[src/rtl/monitor_contador.sv]
// monitor_contador: passive lockstep checker comparing a reference 4-bit counter against its netlist.
// After a warmup window it flags, counts and captures the first divergence between the two.
module monitor_contador #(
    parameter int unsigned WARMUP  = 2,
    parameter int unsigned STAMP_W = 16
) (
    input  logic               clk,
    input  logic               reset,
    input  logic               enable,
    input  logic [3:0]         Q_a,
    input  logic               rco_a,
    input  logic               load_a,
    input  logic [3:0]         Q_b,
    input  logic               rco_b,
    input  logic               load_b,
    output logic [1:0]         state,
    output logic               mismatch,
    output logic               error,
    output logic [7:0]         mismatch_count,
    output logic [STAMP_W-1:0] first_cycle,
    output logic [3:0]         first_Q_a,
    output logic [3:0]         first_Q_b
);

    // state | meaning
    // IDLE  | enable low, nothing compared
    // WARM  | enabled, letting both counters settle for WARMUP cycles
    // CHECK | enabled, every sample compared
    typedef enum logic [1:0] {
        IDLE  = 2'b00,
        WARM  = 2'b01,
        CHECK = 2'b10
    } state_t;

    localparam logic [4:0] WARMUP_L = 5'(WARMUP);

    state_t             r_state;
    state_t             w_next_state;
    logic [3:0]         r_warm_cnt;
    logic [3:0]         w_next_warm_cnt;
    logic [STAMP_W-1:0] r_cyc;
    logic               r_mismatch;
    logic               r_error;
    logic [7:0]         r_mismatch_count;
    logic [STAMP_W-1:0] r_first_cycle;
    logic [3:0]         r_first_Q_a;
    logic [3:0]         r_first_Q_b;
    logic               w_warm_done;
    logic               w_diff;
    logic               w_mis;

    // Widened so the compare stays valid for WARMUP up to 15 without wrap.
    assign w_warm_done = (({1'b0, r_warm_cnt}) + 5'd1) == WARMUP_L;

    always_comb begin
        w_next_state    = r_state;
        w_next_warm_cnt = 4'd0;
        if (!enable) begin
            w_next_state = IDLE;
        end else begin
            case (r_state)
                IDLE:    w_next_state = (WARMUP == 0) ? CHECK : WARM;
                WARM: begin
                    if (w_warm_done) begin
                        w_next_state = CHECK;
                    end else begin
                        w_next_warm_cnt = r_warm_cnt + 4'd1;
                    end
                end
                CHECK:   w_next_state = CHECK;
                default: w_next_state = IDLE;
            endcase
        end
    end

    // Case-inequality so an X or Z on either side is treated as a divergence.
    assign w_diff = (Q_a !== Q_b) || (rco_a !== rco_b) || (load_a !== load_b);
    assign w_mis  = (r_state == CHECK) && enable && w_diff;

    always_ff @(posedge clk) begin
        if (reset) begin
            r_state          <= IDLE;
            r_warm_cnt       <= 4'd0;
            r_cyc            <= '0;
            r_mismatch       <= 1'b0;
            r_error          <= 1'b0;
            r_mismatch_count <= 8'd0;
            r_first_cycle    <= '0;
            r_first_Q_a      <= 4'd0;
            r_first_Q_b      <= 4'd0;
        end else begin
            r_state    <= w_next_state;
            r_warm_cnt <= w_next_warm_cnt;
            r_cyc      <= r_cyc + STAMP_W'(1);
            r_mismatch <= w_mis;
            if (w_mis) begin
                r_error <= 1'b1;
                if (r_mismatch_count != 8'hFF) begin
                    r_mismatch_count <= r_mismatch_count + 8'd1;
                end
                if (!r_error) begin
                    r_first_cycle <= r_cyc;
                    r_first_Q_a   <= Q_a;
                    r_first_Q_b   <= Q_b;
                end
            end
        end
    end

    assign state          = r_state;
    assign mismatch       = r_mismatch;
    assign error          = r_error;
    assign mismatch_count = r_mismatch_count;
    assign first_cycle    = r_first_cycle;
    assign first_Q_a      = r_first_Q_a;
    assign first_Q_b      = r_first_Q_b;

endmodule
[config.mk]
export PLATFORM = ihp-sg13g2
export DESIGN_NAME = monitor_contador
export DESIGN_NICKNAME = d
export VERILOG_FILES = /design/src/rtl/monitor_contador.sv
export SDC_FILE = /design/constraint.sdc
export NUM_CORES = 1
export LEC_CHECK = 0
export ABC_AREA = 1
export BUFFER_PORTS_ARGS = -buffer_cell sg13g2_buf_2
export CORE_ASPECT_RATIO = 0.7
export CORE_MARGIN = 20
export CORE_UTILIZATION = 49
export DETAILED_ROUTE_END_ITERATION = 10
export PLACE_DENSITY = 0.77
export SLEW_MARGIN = 20
export SYNTH_ARGS = -nofsm -noshare
export SYNTH_HDL_FRONTEND = slang
export SYNTH_SLANG_ARGS = --single-unit
[constraint.sdc]
create_clock -name clk -period 1.3 [get_ports clk]
set_clock_uncertainty 0.05 [all_clocks]
set_input_delay 0.195 -clock clk [delete_from_list [all_inputs] [get_ports clk]]
set_output_delay 0.195 -clock clk [all_outputs]
set_load 0.02 [all_outputs]
==> results of run 1 <==
==> how the worst max path moves through the flow <==
stage,to,slack [ns],depth (start not counted)
finish,r_cyc[12],-0.07,11
floorplan,r_cyc[15],-0.04,9
CTS,r_cyc[15],-0.05,9
global route,r_cyc[12],-0.19,11
global placement,mismatch_count[1],-0.005,11
detailed placement,first_Q_a[0],-0.06,10
==> cell type report <==
class                   count  area, µm²  area share [%]
flip-flops and latches     56       2750            46.4
multi-input cells         158       1500            25.2
repair buffers             97        835            14.1
tie cells                  56        406            6.85
inverters                  47        261            4.41
clock buffers              16        181            3.06
==> power by group through the flow <==
| stage | Combinational [mW] | Clock (mW) | Sequential (mW) |
|---|---|---|---|
| after global routing | 0.162 | 0.755 | 2.36 |
| after global placement | 0.136 | 0 | 2.40 |
| final | 0.144 | 0.677 | 2.36 |
| after detailed placement | 0.139 | 0 | 2.40 |
| after floorplan | 0.0701 | 0 | 2.41 |
| after CTS | 0.140 | 0.698 | 2.36 |
==> cells in the final DEF (no fill, tap or decap), drive strengths merged <==
| cell | synthesis | routed |
|---|---|---|
| nor3 | 25 | 25 |
| dfrbpq | 56 | 56 |
| nand4 | 3 | 3 |
| buf | 10 | 113 |
| nand2 | 18 | 18 |
| xnor2 | 4 | 4 |
| xor2 | 3 | 3 |
| nor2b | 7 | 7 |
| and2 | 1 | 1 |
| o21ai | 25 | 25 |
| nor4 | 2 | 2 |
| nand3 | 3 | 3 |
| tiehi | 1 | 56 |
| nand2b | 4 | 4 |
| inv | 47 | 47 |
| a21oi | 30 | 30 |
| nor2 | 32 | 32 |
| and3 | 1 | 1 |
==> through the flow <==
step / utilization [%] / instances / instance area [µm²] / hold slack, ns / TNS, ns
after floorplan: - / 327 / 4920 / 0.205 / -0.0489
after global placement: 65.2 / 408 / 5630 / 0.225 / -0.00607
after detailed placement: 65.2 / 408 / 5630 / 0.228 / -0.863
after CTS: 67.7 / 427 / 5840 / 0.0725 / -0.0473
after global routing: 68.7 / 430 / 5930 / 0.0881 / -0.744
final: 68.7 / 430 / 5930 / 0.0874 / -0.141
==> critical path: stages, from the launching register on <==
cell,delay [ns]
dfrbpq_2,0.20
nand2_2,0.06
nor3_2,0.09
nand4_1,0.16
nor3_2,0.12
nand4_1,0.16
buf_1,0.11
buf_2,0.08
buf_2,0.07
inv_2,0.04
nor2_2,0.04
nor3_2,0.08
==> cell families (layout without fill, tap and decap cells) <==
logic type                count (synthesis)  after routing  synth area share, %
and+or+nand+nor                          96             96                 18.4
buffers and inverters                    57            160                 7.28
DFF                                      56             56                 60.8
AOI/OAI and AO/OA                        55             55                 11.1
xor gates and xnor gates                  7              7                 2.25
other                                     1             56                0.161
==> flip-flops by register name, indices dropped and copies added (netlist names) <==
register,flops
first_cycle,16
error,1
r_cyc,16
mismatch_count,8
r_warm_cnt,4
state,2
first_Q_b,4
mismatch,1
first_Q_a,4
==> routing by layer <==
| metal | routed length [µm] | GRT usage, % | vias to the layer above | share of wire, % |
|---|---|---|---|---|
| Metal1 | - | - | 1170 | - |
| Metal5 | 0 | 0 | - | 0 |
| Metal2 | 4140 | 14.1 | 868 | 51 |
| Metal4 | 97 | 0 | 0 | 1.2 |
| Metal3 | 3820 | 10.5 | 26 | 47 |
==> timing repair <==
action                     4_1_cts  5_1_grt
resized for setup                2       20
pin swaps                        0        2
gates cloned                     0        0
setup endpoints to repair        3       26
setup buffers                    3        3
==> results.ini, run 1 <==
[run_status]
violations = setup timing
status = finished with violations

[detailed_routing]
wl_per_cell_um = 18.7
wirelength_mm = 8.06
first_iter_violations = 69
drtPass1Iterations = 4
viasPerCell = 4.80
vias = 2064
ant_nets = 0
drc = 0

[timing]
fin_crit_sh_pct = 105
tightest_slew_ns = 0.215
final.setup.worst_slack_ns = -0.0701
hold_viol = 0
rsz0062_at_grt = true
fmax_mhz = 730
drv_fanout = 0
period_needed_ns = 1.37
finalMaxSlewViolations = 0
setup_viol = 3
timing.slew.headroom_pct = 91.4

[clock_tree]
cts_root_buffer = buf_4
cts_tree = done
cts_hold_buf = 0
clock_sinks = 56
cts_max_level = 3
clkTransAtPathRegs_ns = 0.05
max-clock-path-buffers = 2
clk_latency_ns = 0.23
numCtsBuffers = 9

[worst_setup_path]
cp.required_ns = 1.36
startpoint = r_cyc[1]
end_kind = register
r2r-end = r_cyc[12]
reg2reg_slack_ns = -0.07
crit_fanout = 2
worstSetupStartpointType = register
r2r_cells = 11
regToRegStartpoint = r_cyc[1]
critPathKind = register to register
arrival_ns = 1.43

[floorplanning]
die_w_um = 155
die_y_um = 120
start_util_pct = 52.2
io_pins = 51
dieArea_um2 = 18600
taps = 0
rows = 20
core_area_um2 = 8640

[place]
place_ws_ns = -0.0603
io_buffers = 50
gp_congestion = 0.534
hpwlAfterDp_mm = 6.42

[grt]
grt_pass1_wl_mm = 12.8
grt_pass1_vias = 2178
grt_max_degree = 9
grt_util_all_layers_pct = 6.05
grt_antenna_before_repair = 0
overflow = 0

[finish]
n_antenna_cell = 0
n_fill_cell = 434
final_nets = 440
drive_above_1_share_pct = 22.6
synthToLayoutAreaGrowth_pct = 31.5

[synthesis]
synth_area_leaders = dfrbpq_1 61%, a21oi_1 6.0%, inv_1 5.7%
syn_area_per_cell_um2 = 16.6
synth_common_cells = 56 x dfrbpq_1, 47 x inv_1, 32 x nor2_1, 30 x a21oi_1, 25 x o21ai_1
synth.most_common_cell = dfrbpq_1
yosysUniqueCellTypes = 22
syn_inst = 272
yosys_warnings = 1
synthesis.area_um2 = 4510
synth-seq-area-share_pct = 60.8
synth_ff_type = dfrbpq_1
yosysTopAreaCell = dfrbpq_1
ys_ff_latch = 56
yosysTopAreaCellShare_pct = 60.8

[power]
p_int_mw = 2.72
finalPower_mw = 3.18
pwr-share-comb_pct = 4.5
swShare_pct = 14.5
p_seq_share_pct = 74.2
clkPwrFrac_pct = 21.3
peakVddDrop_mv = 6.64
switchingPower_mw = 0.461
power.leakage_nw = 195
power.density_nw_per_um2 = 537

[hold_path]
hold_path_depth = 3
hp-start = enable
min_to = state[1]
hold_path.class = primary input to register

[job]
max_cap_violations = 0

No activity file was read; power rests on OpenSTA's default activity.
==> run 2, diff against run 1 <==
ABC_AREA = not set   (was 1)
CORE_UTILIZATION = 52   (was 49)
CTS_BUF_LIST = sg13g2_buf_8   (was not set)
GPL_ROUTABILITY_DRIVEN = 0   (was not set)
PLACE_DENSITY = 0.8   (was 0.77)
==> results.ini, run 2 <==
[run_status]
status = completed

[clock_tree]
numCtsBuffers = 9  ; unchanged
cts_root_buffer = buf_8
clock_sinks = 56  ; unchanged
clkTransAtPathRegs_ns = 0.03  ; -0.02 ns
cts_max_level = 3  ; unchanged
max-clock-path-buffers = 2  ; unchanged
clk_latency_ns = 0.17  ; -0.06 ns
cts_hold_buf = 0  ; unchanged
cts_tree = done

[floorplanning]
io_pins = 51  ; unchanged
die_w_um = 157  ; +1.4%
core_area_um2 = 8780  ; +1.7%
taps = 0  ; unchanged
start_util_pct = 56.5  ; +4.3 points
dieArea_um2 = 19100  ; +2.6%
die_y_um = 122  ; +1.2%
rows = 20  ; unchanged

[finish]
drive_above_1_share_pct = 27.5  ; +5.0 points
final_cell_mix = 56 x dfrbpq_1, 56 x tiehi, 52 x buf_2
n_antenna_cell = 0  ; unchanged
finish.utilization_pct = 69.1  ; +0.41 points
n_fill_cell = 442  ; +1.8%
synthToLayoutAreaGrowth_pct = 22.2
final_nets = 413  ; -6.1%

[synthesis]
ys_ff_latch = 56  ; unchanged
synth-seq-area-share_pct = 55.3  ; -5.6 points
syn_area_per_cell_um2 = 18.7  ; +13%
synthesis.area_um2 = 4960  ; +10%
yosysTopAreaCell = dfrbpq_1
synth_area_leaders = dfrbpq_1 55%, a21oi_2 6.7%, nand2_1 5.0%
yosysUniqueCellTypes = 29  ; +32%
yosysTopAreaCellShare_pct = 55.3  ; -5.6 points
yosys_warnings = 1  ; unchanged
synth_common_cells = 56 x dfrbpq_1, 34 x nand2_1, 33 x nor2_1, 23 x a21oi_2, 20 x nand2_2
syn_inst = 266  ; -2.2%
synth_ff_type = dfrbpq_1
synth.most_common_cell = dfrbpq_1

[power]
power.leakage_nw = 196  ; +0.49%
finalPower_mw = 3.34  ; +5.0%
peakVddDrop_mv = 8.19  ; +23%
power.density_nw_per_um2 = 551  ; +2.6%

[timing]
period_needed_ns = 1.23  ; -0.140 ns
fin_crit_sh_pct = 94.6  ; -11 points
rsz0062_at_grt = true
timing.slew.headroom_pct = 90.0  ; -1.4 points
setup_viol = 0  ; -3
fmax_mhz = 813  ; +11%
drv_fanout = 0  ; unchanged
tightest_slew_ns = 0.251  ; +0.0359 ns
holdWs_ns = 0.131  ; +0.0435 ns
hold_viol = 0  ; unchanged
finalMaxSlewViolations = 0  ; unchanged

[detailed_routing]
vias = 1993  ; -3.4%
ant_nets = 0  ; unchanged
drtPass1Iterations = 4  ; unchanged
drc = 0  ; unchanged
first_iter_violations = 64  ; -7.2%
viasPerCell = 5.03  ; +4.9%
wl_per_cell_um = 20.8  ; +11%
wirelength_mm = 8.22  ; +2.0%

[worst_setup_path]
cp.required_ns = 1.30  ; -0.06 ns
critPathKind = register to register
worstPathCellList = nand3b_1 > buf_1 > nand2b_1 > a21oi_2 > buf_1 > nand2_1 > a21oi_2
worstSetupStartpointType = register
worst_path_largest_cell_delay_ns = 0.23  ; +0.03 ns
crit_fanout = 6  ; +4
crit_family = simple AND/OR/NAND/NOR gates
crit_buf_inv = 2  ; -2
end_kind = register
crit_slowest_cell = dfrbpq_1
arrival_ns = 1.23  ; -0.20 ns

[grt]
grt_max_degree = 9  ; unchanged
grt_antenna_before_repair = 0  ; unchanged
grt_use_metal3_pct = 10.6  ; +0.087 points
gr-usage-metal4_pct = 0  ; unchanged
grt_util_all_layers_pct = 6.16  ; +0.10 points
grt_busiest_layer = Metal2
use_metal2_pct = 14.5  ; +0.34 points
grt_pass1_vias = 2174  ; -0.18%
overflow = 0  ; unchanged
grt_pass1_wl_mm = 13.2  ; +2.8%

[job]
max_cap_violations = 0  ; unchanged

[place]
hpwlAfterDp_mm = 6.53  ; +1.7%
io_buffers = 50  ; unchanged

[hold_path]
hold_path.class = primary input to register

==> run 2: where the power goes <==
group | switching [mW] | internal (mW)
registers | 0.00421 | 2.34
clock network | 0.381 | 0.509
logic | 0.0709 | 0.0332
total | 0.456 | 2.89
==> run 2: stage by stage <==
| step | area, µm² | setup TNS (ns) | setup slack, ns | std cells |
|---|---|---|---|---|
| global route | 6070 | -0.0963 | -0.0192 | 396 |
| floorplan | 5360 | 0 | 0.0811 | 321 |
| detailed placement | 5850 | -0.0257 | -0.0146 | 386 |
| finish | 6070 | 0 | 0.0698 | 396 |
| global placement | 5850 | 0 | 0.0178 | 386 |
| CTS | 6060 | 0 | 0.0416 | 395 |
==> run 2: worst register-to-register path, delay by kind of cell, from the launching register on <==
kind	cells	stage delay, ns
buffers and inverters	2	0.27
DFF	1	0.23
AOI/OAI and AO/OA	2	0.18
and+or+nand+nor	3	0.37
==> run 2: worst paths after layout <==
check,depth (start not counted),slack (ns),endpoint,start
worst max-delay path,7,0.07,first_Q_a[2],state[1]
worst min-delay path,2,0.13,mismatch_count[6],reset
worst max register to register,7,0.07,first_Q_a[2],state[1]
worst min register to register,2,0.25,first_cycle[5],first_cycle[5]
==> run 2: repair_timing <==
| action | in CTS | in global routing |
|---|---|---|
| resized for setup | 0 | 0 |
| setup endpoints to repair | 0 | 2 |
| setup buffers | 0 | 1 |
==> run 2: cells by family after synthesis <==
group	share of synthesized area, %
AOI/OAI and AO/OA	10.3
and+or+nand+nor	20.9
other	0.146
DFF	55.3
muxes	0.731
xor gates and xnor gates	7.89
buffers and inverters	4.79
==> run 2: layout make-up <==
cell class | instances | area, µm² | share of cell area (%)
Sequential cell | 56 | 2740 | 45.2
Clock buffer | 9 | 212 | 3.50
Tie cell | 56 | 406 | 6.70
Timing Repair Buffer | 78 | 675 | 11.1
Inverter | 10 | 54.4 | 0.897
Multi-Input combinational cell | 187 | 1980 | 32.6
==> run 2: layer usage <==
layer / share of wire (%) / wire (µm)
Metal3: 47 / 3860
Metal2: 52 / 4250
Metal4: 1.4 / 111
Metal5: 0 / 0
==> run 3, diff against run 2 <==
ABC_AREA = 1   (was not set)
CORE_UTILIZATION = 51   (was 52)
PLACE_DENSITY = 0.79   (was 0.8)
==> results.ini, run 3 (synthesis gave the netlist of run 1 again) <==
[clock_tree]
cts_max_level = 3  ; unchanged
clk_latency_ns = 0.17  ; about the same
clkTransAtPathRegs_ns = 0.03  ; about the same
cts_hold_buf = 0  ; unchanged
max-clock-path-buffers = 2  ; unchanged
clock_sinks = 56  ; unchanged
cts_root_buffer = buf_8
numCtsBuffers = 9  ; unchanged
cts_tree = done

[floorplanning]
taps = 0  ; unchanged
die_y_um = 119  ; -2.5%
rows = 20  ; unchanged
core_area_um2 = 8460  ; -3.7%
die_w_um = 152  ; -2.8%
dieArea_um2 = 18100  ; -5.2%
io_pins = 51  ; unchanged
start_util_pct = 53.3  ; -3.2 points

[finish]
n_antenna_cell = 0  ; unchanged
final_nets = 446  ; +8.0%
synthToLayoutAreaGrowth_pct = 35.6
final_cell_area_um2 = 6110  ; +0.78%
drive_above_1_share_pct = 22.9  ; -4.6 points
final_cell_mix = 56 x tiehi, 55 x buf_2, 53 x dfrbpq_1
final_common_cell = tiehi

[power]
power.density_nw_per_um2 = 565  ; +2.5%
peakVddDrop_mv = 7.91  ; -3.4%
power.leakage_nw = 178  ; -9.4%

[detailed_routing]
first_iter_violations = 58  ; -9.4%
wl_per_cell_um = 18.9  ; -9.1%
drc = 0  ; unchanged
viasPerCell = 4.85  ; -3.7%
drtPass1Iterations = 4  ; unchanged
wirelength_mm = 8.22  ; about the same
vias = 2113  ; +6.0%
ant_nets = 0  ; unchanged

[worst_setup_path]
critPathKind = register to register
crit_fanout = 4  ; -2
crit_buf_inv = 0  ; -2
crit_slowest_cell = nor3_2
cp.required_ns = 1.30  ; about the same
crit_family = simple AND/OR/NAND/NOR gates
worst_path_largest_cell_delay_ns = 0.21  ; -0.02 ns
worstPathCellList = nand2_2 > nor3_2 > nand4_1 > nor3_2 > nand4_1 > nor3_2 > nand2_2 > nand2b_2 > nor2b_2
critical_path.most_common_cell = nor3_2
worstSetupStartpointType = register
arrival_ns = 1.42  ; +0.19 ns
end_kind = register

[run_status]
status = finished with violations
violations = setup timing

[timing]
fin_crit_sh_pct = 109  ; +14 points
finalMaxSlewViolations = 0  ; unchanged
final.setup.worst_slack_ns = -0.116  ; -0.186 ns
fmax_mhz = 706  ; -13%
setup_tns_ns = -0.284  ; -0.284 ns
period_needed_ns = 1.42  ; +0.186 ns
rsz0062_at_grt = true
drv_fanout = 0  ; unchanged
holdWs_ns = 0.153  ; +0.0217 ns
tightest_slew_ns = 0.209  ; -0.0423 ns
hold_viol = 0  ; unchanged
timing.slew.headroom_pct = 91.7  ; +1.7 points
setup_viol = 4  ; +4

[place]
post_dp_cell_area_um2 = 5690  ; -2.6%
place_ws_ns = -0.0923  ; -0.0777 ns
io_buffers = 50  ; unchanged
hpwlAfterDp_mm = 6.39  ; -2.1%

[grt]
grt_pass1_wl_mm = 13.1  ; about the same
grt_pass1_vias = 2190  ; +0.74%
grt_antenna_before_repair = 0  ; unchanged
overflow = 0  ; unchanged
grt_max_degree = 9  ; unchanged
grt_util_all_layers_pct = 6.32  ; +0.17 points

[job]
max_cap_violations = 0  ; unchanged

[hold_path]
hold_path.class = primary input to register

-- run 3: cell types whose count changed in the layout (fill, tap and decap cells not counted), moves of 7 or more --
cell	delta
nand3_1	-7
o21ai_1	+25
nor3_2	+7
xnor2_1	-8
a21oi_1	+20
nand2_1	-24
buf_1	+18
nor3_1	+14
inv_1	+38
a21oi_2	-22
nand2_2	-12
xor2_1	-12
-- run 3: worst register-to-register path, stage delays in order, from the launching register on --
cell      delay [ns]
dfrbpq_2        0.19
nand2_2         0.06
nor3_2          0.09
nand4_1         0.17
nor3_2          0.12
nand4_1         0.20
nor3_2          0.21
nand2_2         0.09
nand2b_2        0.04
nor2b_2         0.09
-- run 3: per-stage QoR --
step,cells,util (%),power [mW]
after floorplan,327,-,2.48
after global placement,410,67.3,2.54
after detailed placement,410,67.3,2.54
after CTS,434,71.3,3.47
after global routing,436,72.3,3.56
final,436,72.3,3.45
-- run 3: final timing paths --
| path | from | end | slack (ns) | cells past startpoint |
|---|---|---|---|---|
| setup / recovery | r_cyc[1] | r_cyc[15] | -0.12 | 9 |
| hold / removal | reset | state[1] | 0.15 | 2 |
| setup reg to reg | r_cyc[1] | r_cyc[15] | -0.12 | 9 |
| hold reg to reg | r_warm_cnt[0] | r_warm_cnt[0] | 0.23 | 1 |
-- run 3: report_power, final --
| part | internal (mW) | switching (mW) |
|---|---|---|
| Sequential | 2.36 | 0.00834 |
| Clock | 0.526 | 0.403 |
| Combinational | 0.0572 | 0.0936 |
-- run 3: final cells by class --
class                           instances  area, µm²
Tie cell                               56        406
Timing Repair Buffer                  103        945
Clock buffer                            9        212
Sequential cell                        56       2750
Fill cell                             401       2340
Inverter                               47        267
Multi-Input combinational cell        158       1500
Clock inverter                          7       38.1
-- run 3: what timing repair did --
item	CTS	global route
pin swaps	2	2
resized for setup	7	19
setup endpoints to repair	4	18
setup buffers	10	5
-- run 3: layer usage --
metal   routed length (µm)  up-vias  GRT usage, %
Metal5                   0        -             0
Metal4                  47        0             0
Metal3                3770       14          10.3
Metal2                4400      913          15.7
Metal1                   -     1186             -
